### src/rtl/symbol_unpack_pkg.sv
// Shared definitions for the symbol unpacker / repeater.
//   BPS_*          : encodings of the bits-per-symbol select (0->1, 1->2, 2->4, 3->8)
//   bps_from_sel() : bit count for a select value
//   spw()          : symbols contained in one input word for a select value
//   state_t        : controller states
package symbol_unpack_pkg;

   localparam logic [1:0] BPS_1 = 2'd0;
   localparam logic [1:0] BPS_2 = 2'd1;
   localparam logic [1:0] BPS_4 = 2'd2;
   localparam logic [1:0] BPS_8 = 2'd3;

   typedef enum logic {
      ST_IDLE = 1'b0,
      ST_EMIT = 1'b1
   } state_t;

   function automatic int unsigned bps_from_sel(input logic [1:0] sel);
      return 32'd1 << sel;
   endfunction

   function automatic int unsigned spw(input int unsigned in_width, input logic [1:0] sel);
      return in_width >> sel;
   endfunction

endpackage

### src/rtl/symbol_slice_shift.sv
// Word shift register with symbol extraction.
//   clk, reset_n : clock, asynchronous active-low reset (clears the register)
//   load         : capture load_data (has priority over shift)
//   load_data    : packed input word
//   shift        : advance by one symbol toward the slice end
//   bps          : bits-per-symbol select of the word in flight
//   msb_first    : 1 = symbols taken from the top of the word, 0 = from bit 0
//   sym          : current symbol, right-aligned, bits above bps forced to 0
module symbol_slice_shift
   import symbol_unpack_pkg::*;
#(
   parameter int IN_WIDTH = 32
) (
   input  logic                clk,
   input  logic                reset_n,
   input  logic                load,
   input  logic [IN_WIDTH-1:0] load_data,
   input  logic                shift,
   input  logic [1:0]          bps,
   input  logic                msb_first,
   output logic [7:0]          sym
);

   logic [IN_WIDTH-1:0] sh_q, sh_d;
   logic [3:0]          step;
   logic [7:0]          top8;

   assign step = 4'(bps_from_sel(bps));
   assign top8 = sh_q[IN_WIDTH-1 -: 8];

   // Consumed bits are shifted out, so a fully emitted word leaves the
   // register at zero and the output reads 0 while idle.
   always_comb begin
      sh_d = sh_q;
      if (load) begin
         sh_d = load_data;
      end else if (shift) begin
         sh_d = msb_first ? (sh_q << step) : (sh_q >> step);
      end
   end

   always_comb begin
      if (msb_first) begin
         sym = top8 >> (4'd8 - step);
      end else begin
         sym = sh_q[7:0] & (8'hFF >> (4'd8 - step));
      end
   end

   always_ff @(posedge clk or negedge reset_n) begin
      if (!reset_n) begin
         sh_q <= '0;
      end else begin
         sh_q <= sh_d;
      end
   end

endmodule

### src/rtl/symbol_unpack_repeat.sv
// Symbol unpacker and repeater: slices packed words into 1/2/4/8-bit symbols
// and emits each symbol a programmable number of times.
//   clk, reset_n          : clock, asynchronous active-low reset
//   cfg_bps_sel           : bits per symbol select (0->1, 1->2, 2->4, 3->8)
//   cfg_repeat            : emissions per symbol (0 -> 1, >MAX_REPEAT -> MAX_REPEAT)
//   cfg_msb_first         : slice order within the word
//   in_tdata/in_tlast     : packed word and packet-end flag
//   in_tvalid/in_tready   : input handshake
//   out_tdata/out_tlast   : zero-extended symbol and packet-end flag
//   out_tvalid/out_tready : output handshake
//   busy                  : a word is held
module symbol_unpack_repeat
   import symbol_unpack_pkg::*;
#(
   parameter  int IN_WIDTH   = 32,
   parameter  int MAX_REPEAT = 16,
   parameter  int OUT_WIDTH  = 32,
   localparam int REP_W      = $clog2(MAX_REPEAT + 1)
) (
   input  logic                 clk,
   input  logic                 reset_n,
   input  logic [1:0]           cfg_bps_sel,
   input  logic [REP_W-1:0]     cfg_repeat,
   input  logic                 cfg_msb_first,
   input  logic [IN_WIDTH-1:0]  in_tdata,
   input  logic                 in_tlast,
   input  logic                 in_tvalid,
   output logic                 in_tready,
   output logic [OUT_WIDTH-1:0] out_tdata,
   output logic                 out_tlast,
   output logic                 out_tvalid,
   input  logic                 out_tready,
   output logic                 busy
);

   localparam int               IDX_W   = $clog2(IN_WIDTH);
   localparam logic [REP_W-1:0] MAX_REP = REP_W'(MAX_REPEAT);

   state_t             state_q, state_d;
   logic [IDX_W-1:0]   sym_idx_q, sym_idx_d;
   logic [REP_W-1:0]   rep_cnt_q, rep_cnt_d;
   logic [REP_W-1:0]   rep_q, rep_d;
   logic [1:0]         bps_q, bps_d;
   logic               msb_first_q, msb_first_d;
   logic               tlast_q, tlast_d;

   logic [REP_W-1:0]   rep_clamped;
   logic               last_sym, last_rep, last_emit;
   logic               in_hs, out_hs, shift;
   logic [7:0]         sym;

   always_comb begin
      if (cfg_repeat == '0) begin
         rep_clamped = REP_W'(1);
      end else if (cfg_repeat > MAX_REP) begin
         rep_clamped = MAX_REP;
      end else begin
         rep_clamped = cfg_repeat;
      end
   end

   assign busy      = (state_q == ST_EMIT);
   assign last_sym  = (sym_idx_q == IDX_W'(spw(IN_WIDTH, bps_q) - 1));
   assign last_rep  = (rep_cnt_q == (rep_q - REP_W'(1)));
   assign last_emit = busy && last_sym && last_rep;

   // Ready is held low while reset is asserted; otherwise a new word may be
   // taken in the same cycle the final emission of the current word leaves.
   assign in_tready = reset_n && (!busy || (last_emit && out_tready));
   assign in_hs     = in_tvalid && in_tready;
   assign out_hs    = busy && out_tready;
   assign shift     = out_hs && last_rep;

   assign out_tvalid = busy;
   assign out_tlast  = last_emit && tlast_q;
   assign out_tdata  = OUT_WIDTH'(sym);

   always_comb begin
      state_d     = state_q;
      sym_idx_d   = sym_idx_q;
      rep_cnt_d   = rep_cnt_q;
      rep_d       = rep_q;
      bps_d       = bps_q;
      msb_first_d = msb_first_q;
      tlast_d     = tlast_q;
      if (in_hs) begin
         state_d     = ST_EMIT;
         sym_idx_d   = '0;
         rep_cnt_d   = '0;
         rep_d       = rep_clamped;
         bps_d       = cfg_bps_sel;
         msb_first_d = cfg_msb_first;
         tlast_d     = in_tlast;
      end else if (out_hs) begin
         if (last_emit) begin
            state_d   = ST_IDLE;
            sym_idx_d = '0;
            rep_cnt_d = '0;
         end else if (!last_rep) begin
            rep_cnt_d = rep_cnt_q + REP_W'(1);
         end else begin
            rep_cnt_d = '0;
            sym_idx_d = sym_idx_q + IDX_W'(1);
         end
      end
   end

   always_ff @(posedge clk or negedge reset_n) begin
      if (!reset_n) begin
         state_q     <= ST_IDLE;
         sym_idx_q   <= '0;
         rep_cnt_q   <= '0;
         rep_q       <= '0;
         bps_q       <= BPS_1;
         msb_first_q <= 1'b0;
         tlast_q     <= 1'b0;
      end else begin
         state_q     <= state_d;
         sym_idx_q   <= sym_idx_d;
         rep_cnt_q   <= rep_cnt_d;
         rep_q       <= rep_d;
         bps_q       <= bps_d;
         msb_first_q <= msb_first_d;
         tlast_q     <= tlast_d;
      end
   end

   symbol_slice_shift #(
      .IN_WIDTH (IN_WIDTH)
   ) u_slice (
      .clk       (clk),
      .reset_n   (reset_n),
      .load      (in_hs),
      .load_data (in_tdata),
      .shift     (shift),
      .bps       (bps_q),
      .msb_first (msb_first_q),
      .sym       (sym)
   );

endmodule

### config.mk
export PLATFORM = asap7
export DESIGN_NAME = symbol_unpack_repeat
export DESIGN_NICKNAME = d
export VERILOG_FILES = /design/src/rtl/symbol_unpack_pkg.sv /design/src/rtl/symbol_slice_shift.sv /design/src/rtl/symbol_unpack_repeat.sv
export SDC_FILE = /design/constraint.sdc
export NUM_CORES = 1
export LEC_CHECK = 0
export ABC_AREA = 1
export BUFFER_PORTS_ARGS = -buffer_cell BUFx2_ASAP7_75t_R
export CAP_MARGIN = 40
export CORE_UTILIZATION = 55
export CORNER = BC
export CTS_CLUSTER_SIZE = 30
export DETAILED_ROUTE_END_ITERATION = 7
export PLACE_DENSITY_LB_ADDON = 0.2
export SLEW_MARGIN = 15
export SYNTH_ARGS = -nofsm -noshare
export SYNTH_HDL_FRONTEND = slang
export SYNTH_SLANG_ARGS = --single-unit
### constraint.sdc
# times in ps, capacitances in fF
create_clock -name clk -period 257 [get_ports clk]
set_input_delay 51.4 -clock clk [delete_from_list [all_inputs] [get_ports clk]]
set_output_delay 51.4 -clock clk [all_outputs]
set_load 0.5 [all_outputs]
After elaboration in Yosys (flattened, before gate mapping):

Index checks and enable logic that the tools add are counted.

* register bits after elaboration: 52
* bits in latches: 0
* memory bits (writable): 0
* bits in read-only memories: 0
* bits of input ports: 45
* output and inout bits: 36
* word-level logic and storage cells: 57
* memories kept: 0

* $add $sub $neg: 5
* multipliers: 0
* div/mod/pow operators: 0
* $lt $le $gt $ge: 1
* equal/unequal tests: 2
* shift operators: 6
* mux-type cells: 17
* bitwise operators: 1
* reduce and logical (&&, ||, !) cells: 17

Operators with widths (number)
* 2-to-1 mux 32 bit: 3
* 2-to-1 mux 5 bit: 10
* left shift 32 x 4 -> 32 bit: 1
* >> shifter 32 x 4 -> 32 bit: 1
* adder 5 x 1 -> 5 bit (second input constant): 2
* == test 5 bit: 2
* subtractor 5 x 1 -> 5 bit (second input constant): 2
* AND 8 bit: 1
* logical AND 1 bit: 8
* 2-to-1 mux 8 bit: 1
* >> shifter 8 x 4 -> 8 bit: 1
* >> shifter 8 x 4 -> 8 bit (first input constant): 1
* nonzero test 2 bit: 3
* >> shifter 6 x 2 -> 5 bit (first input constant): 1
* greater-than comparator 5 bit (second input constant): 1
* logical NOT 5 bit: 1
* AND reduction 2 bit: 2
* left shift 1 x 2 -> 4 bit (first input constant): 1
* subtractor 4 bit (first input constant): 1
* 2-to-1 mux 1 bit: 3
* nonzero test 3 bit: 1
* logical NOT 1 bit: 1
* logical OR 1 bit: 1

Depth between registers and ports, before layout:

* depth in word-level cells: 11
* gate-level depth with buffers: 15
* depth with buffers taken out: 13

Hierarchy:

From an unflattened synthesis, not the netlist that was laid out.

* cells, all modules: 725
* area total of the unflattened synthesis: 84.899 sq um

By module, submodules not included
* symbol_slice_shift: instances 1, cells each 546, area each 61.353 sq um, seq. area each 12.131 sq um
* symbol_unpack_repeat: instances 1, cells each 179, area each 23.547 sq um, seq. area each 7.582 sq um

Worst setup path before layout:

OpenSTA, ideal clock, no wires.

* path kind: reg2reg
* start point: register rep_q[2]
* end point: register u_slice.sh_q[16]
* library setup time: 15.1 ps
* data arrival time: 244.9 ps
* required time: 241.9 ps
* slack: -2.9 ps
* cell stages (with the launch flop): 15
* path buffers: 3
* period minus slack after synthesis: 259.9 ps
* cell sequence: DFFASRHQNx1 -> INVx1 -> NOR2x2 -> AOI21x1 -> NAND2x1 -> NAND2x2 -> NOR2x2 -> NAND3x1 -> AOI21x1 -> BUFx6f -> AOI21x1 -> BUFx6f -> BUFx12f -> OAI21x1 -> OAI21x1

* cells in the longest elaborated chain, start to end: 8
* elaborated cells between the ends (all ways): 10
* those cells by class: 1 x add/sub; 1 x eq/ne; 1 x mux; 7 x reduce/logical

RTL lines
* start, declared: line symbol_unpack_repeat.sv:42 `logic [REP_W-1:0] rep_q, rep_d;`
* start signal, assigned: line symbol_unpack_repeat.sv:121 `rep_q <= rep_d;`
* subtractor 5 x 1 -> 5 bit *: line symbol_unpack_repeat.sv:64 `assign last_rep = (rep_cnt_q == (rep_q - REP_W'(1)));`
* == test 5 bit *: line symbol_unpack_repeat.sv:64
* logical AND 1 bit: line symbol_unpack_repeat.sv:65 `assign last_emit = busy && last_sym && last_rep;`
* logical AND 1 bit: line symbol_unpack_repeat.sv:69 `assign in_tready = reset_n && (!busy || (last_emit && out_tready));`
* logical OR 1 bit: line symbol_unpack_repeat.sv:69
* logical AND 1 bit: line symbol_unpack_repeat.sv:69
* logical AND 1 bit: line symbol_unpack_repeat.sv:70 `assign in_hs = in_tvalid && in_tready;`
* 2-to-1 mux 32 bit or nonzero test 2 bit (tied branches)
* end signal, assigned: line symbol_slice_shift.sv:52 `sh_q <= '0;`
* end signal, assigned: line symbol_slice_shift.sv:54 `sh_q <= sh_d;`
* end, declared: line symbol_slice_shift.sv:24 `logic [IN_WIDTH-1:0] sh_q, sh_d;`

Mark *: on every way between the ends. The rest lies on a longest branch, timed or not.
A chain may end at the register's enable or synchronous reset.

Final worst setup path:

* start point: register rep_cnt_q[4]
* end point: output port in_tready

* cells in the longest elaborated chain, start to end: 5

RTL lines
* start, declared: line symbol_unpack_repeat.sv:41 `logic [REP_W-1:0] rep_cnt_q, rep_cnt_d;`
* start signal, assigned: line symbol_unpack_repeat.sv:120 `rep_cnt_q <= rep_cnt_d;`
* == test 5 bit: line symbol_unpack_repeat.sv:64
* logical AND 1 bit: line symbol_unpack_repeat.sv:65
* logical AND 1 bit: line symbol_unpack_repeat.sv:69
* logical OR 1 bit: line symbol_unpack_repeat.sv:69
* logical AND 1 bit: line symbol_unpack_repeat.sv:69
* end, declared: line symbol_unpack_repeat.sv:28 `output logic in_tready,`

No other way between the ends.

==> impl_metrics.toml <==
[worst_setup_path]
regToRegStartpoint = "rep_q[4]"
cp_slowest_cell = "DFFASRHQNx1"
reg2reg_setup_slack_ps = -28
end_kind = "output pin"
reg2reg_to = "u_slice.sh_q[5]"
critical_path.max_stage_delay_ps = 52
arrival_ps = 245
cp-start-kind = "flop"
cpMostUsedCell = "BUFx6f"
crit_chain = "XOR2x2 -> BUFx3 -> OAI21x1 -> NAND2x1 -> NAND2x2 -> NOR2x2 -> NAND3x1 -> AOI21x1 -> BUFx6f -> BUFx6f"
worstPathRequired_ps = 206
critPathMaxFanout = 3
rr_worst_depth = 14
crit_family = "flip-flops"
path_buf_inv = 3
crit_type = "flop to output pin"

[placement]
postPlaceCellArea_um2 = 104
dp.cells = 1062
port_buffers = 56
gp_congestion = 0.615
dp_hpwl_um = 1810

[power]
vdd_drop_max_mv = 7.66
power.internal_uw = 1800
seqPwrFrac = 0.161
leakage_uw = 0.0839
swShare = 0.495
comb_power_share = 0.782
p_per_area_mw_per_mm2 = 30100
clkPwrFrac = 0.058
power_switching_uw = 1770

[synth]
syn_inst = 834
avgSynthCellArea_um2 = 0.112
ys_warn_count = 1
synth.ff_latch_count = 52
synth_comb_area_leader = "compound AO/OA/AOI/OAI gates"
synthDistinctLibCells = 40
synth_compound_area_frac = 0.344
synthXorXnorAreaFrac = 0.0245
synth_area_leader_cell = "DFFASRHQNx1"
synth_area_leaders = "DFFASRHQNx1 21%, OAI21x1 15%, NAND2x1 11%"
ys_seq_area_frac = 0.212
synth_fa_ha_area_frac = 0
synth_top_area_frac = 0.212
syn_area_um2 = 93.0
synth_simple_gate_area_share = 0.286

[finish]
nets = 1103
diodes = 0
design_area_um2 = 118
area_growth_pct = 27.3
layout_commonest_cell = "INVx1"
stdcell_count = 1153
layout_common_cells = "120 x INVx1, 116 x OAI21x1, 111 x BUFx3"
drive_gt1_frac = 0.320

[floorplanning]
die_height_um = 15.0
rows = 47
ios = 81
die_w_um = 15.0
dieArea_um2 = 225
start_util = 0.566
core_area_um2 = 164

[drt]
drtPass1Iterations = 6
vias = 8357
m2Wirelength_um = 876
wl_per_cell_um = 2.29
ant_nets = 0
routed_via_density = 7.25
wl_m4_um = 413
wl_um = 2640
drc_errors = 0
drtIter0Drc = 201
wl_m3_um = 1290

[timing]
skew_ps = 4.01
tightest_slew_ps = 76.4
min_period_ps = 296
setup_ws_ps = -38.9
rsz0062_at_grt = "true"
hold_viol = 0
slew_violations = 0
max_slew_margin = 0.761
fin_crit_sh = 1.15
setup_violations = 58
max_freq_mhz = 3380

[clock_network]
insertion_delay_ps = 47
clk_pin_slew_ps = 24
cts-root-buf = "BUFx4"
holdBufCountCts = 0
cts.sinks = 52
cts_buffer_depth = 2
cts_buffers = 5
h-tree-depth = 2
cts_tree = "built"

[global_route]
grt_pass1_vias = 7339
grt.total_usage = 0.138
grt_pass1_wl_um = 3920
grt_max_degree = 54
grt_overflow = 0

[job]
cap_violations = 0

[min_path]
min_path_type = "input pin to flop"
worstHoldStart = "cfg_repeat[0]"
hold_end = "rep_q[0]"
hold_path_depth = 3

[outcome]
violations = "setup timing"
status = "finished with violations"
metrics by stage:
step / utilization / power [uW] / setup slack (ps) / setup TNS (ps) / hold WS [ps]
finish: 0.720 / 3570 / -38.9 / -1150 / 11.8
global route: 0.720 / 3670 / -46.5 / -1607 / 10.3
CTS: 0.698 / 3390 / -37.1 / -690 / 11.4
detailed placement: 0.634 / 2910 / -3.68 / -45.3 / 45.6
global placement: 0.634 / 2890 / -1.07 / -4.28 / 44.6
floorplan: - / 2470 / -2.11 / -55.8 / 34.5
cells in the mapped netlist (all sizes together):
cell type  instances
AND3              22
AND2              17
AOI221             1
AO22               9
AO21              45
AOI211             3
AOI22              5
AO221              6
OAI21            116
OA211             12
AOI21             46
AO32               3
OR3                1
TIELO              1
OAI22              5
NOR3               5
DFFASRHQN         52
INV              125
OA21              28
OR4                7
NAND2            124
OA22               2
BUF               74
XNOR2              3
OR5                2
NOR2             102
NAND3              6
XOR2              11
TIEHI              1
cell families (layout without fill, tap and decap cells):
logic type      Yosys count  after routing
buf+inv                 199            350
xor+xnor                 14             14
compound gates          281            281
simple gates            286            286
other cells               2             76
flops                    52             52
layer usage:
| layer | track usage | part of all wire |
|---|---|---|
| M7 | 0 | 0 |
| M6 | 0 | 0 |
| M5 | 0.0246 | 0.025 |
| M4 | 0.0482 | 0.16 |
| M3 | 0.280 | 0.49 |
| M2 | 0.317 | 0.33 |
power groups by stage:
stage,sequential (uW),clock [uW],combinational (uW)
6_report,574,205,2790
3_5_place_dp,590,0,2320
5_1_grt,581,214,2870
3_3_place_gp,588,0,2310
4_1_cts,574,206,2610
2_1_floorplan,573,0,1900
how the worst max path moves through the flow:
stage | startpoint | to | slack [ps] | cells past startpoint
final | rep_cnt_q[4] | in_tready | -39 | 10
after global routing | rep_cnt_q[4] | in_tready | -47 | 10
after CTS | rep_q[2] | in_tready | -37 | 10
after detailed placement | rep_q[2] | u_slice.sh_q[29] | -4 | 12
after global placement | rep_q[2] | u_slice.sh_q[23] | -1 | 12
after floorplan | rep_q[2] | u_slice.sh_q[16] | -2 | 14
worst register-to-register path, stage by stage, from the launching register on:
cell	delay (ps)
DFFASRHQNx1	52
XOR2x2	34
BUFx3	15
OAI21x1	8
NAND2x1	13
NAND2x2	10
NOR2x2	11
NAND3x1	9
AOI21x1	14
BUFx3	20
BUFx6f	13
AOI22x1	20
BUFx6f	25
BUFx12f	14
OAI21x1	15
registers in the layout (all words and copies together) (netlist names):
name          count
tlast_q           1
rep_q             5
sym_idx_q         5
u_slice.sh_q     32
bps_q             2
busy              1
msb_first_q       1
rep_cnt_q         5
area by class of cell:
type,instances,area (um^2)
fillers,868,46.1
clock buffers,7,0.919
tie cells,76,3.32
clock inverters,1,0.102
repair buffers,217,23.2
well taps,94,2.74
flip-flops and latches,52,19.7
inverters,125,5.63
multi-input cells,581,62.7
repair_timing:
item,in CTS,in global routing
setup buffers,45,32
cloned,14,2
resized for setup,105,29
pin swaps,46,42
endpoints found under the setup margin,48,61
(Power assumes the default switching activity.)
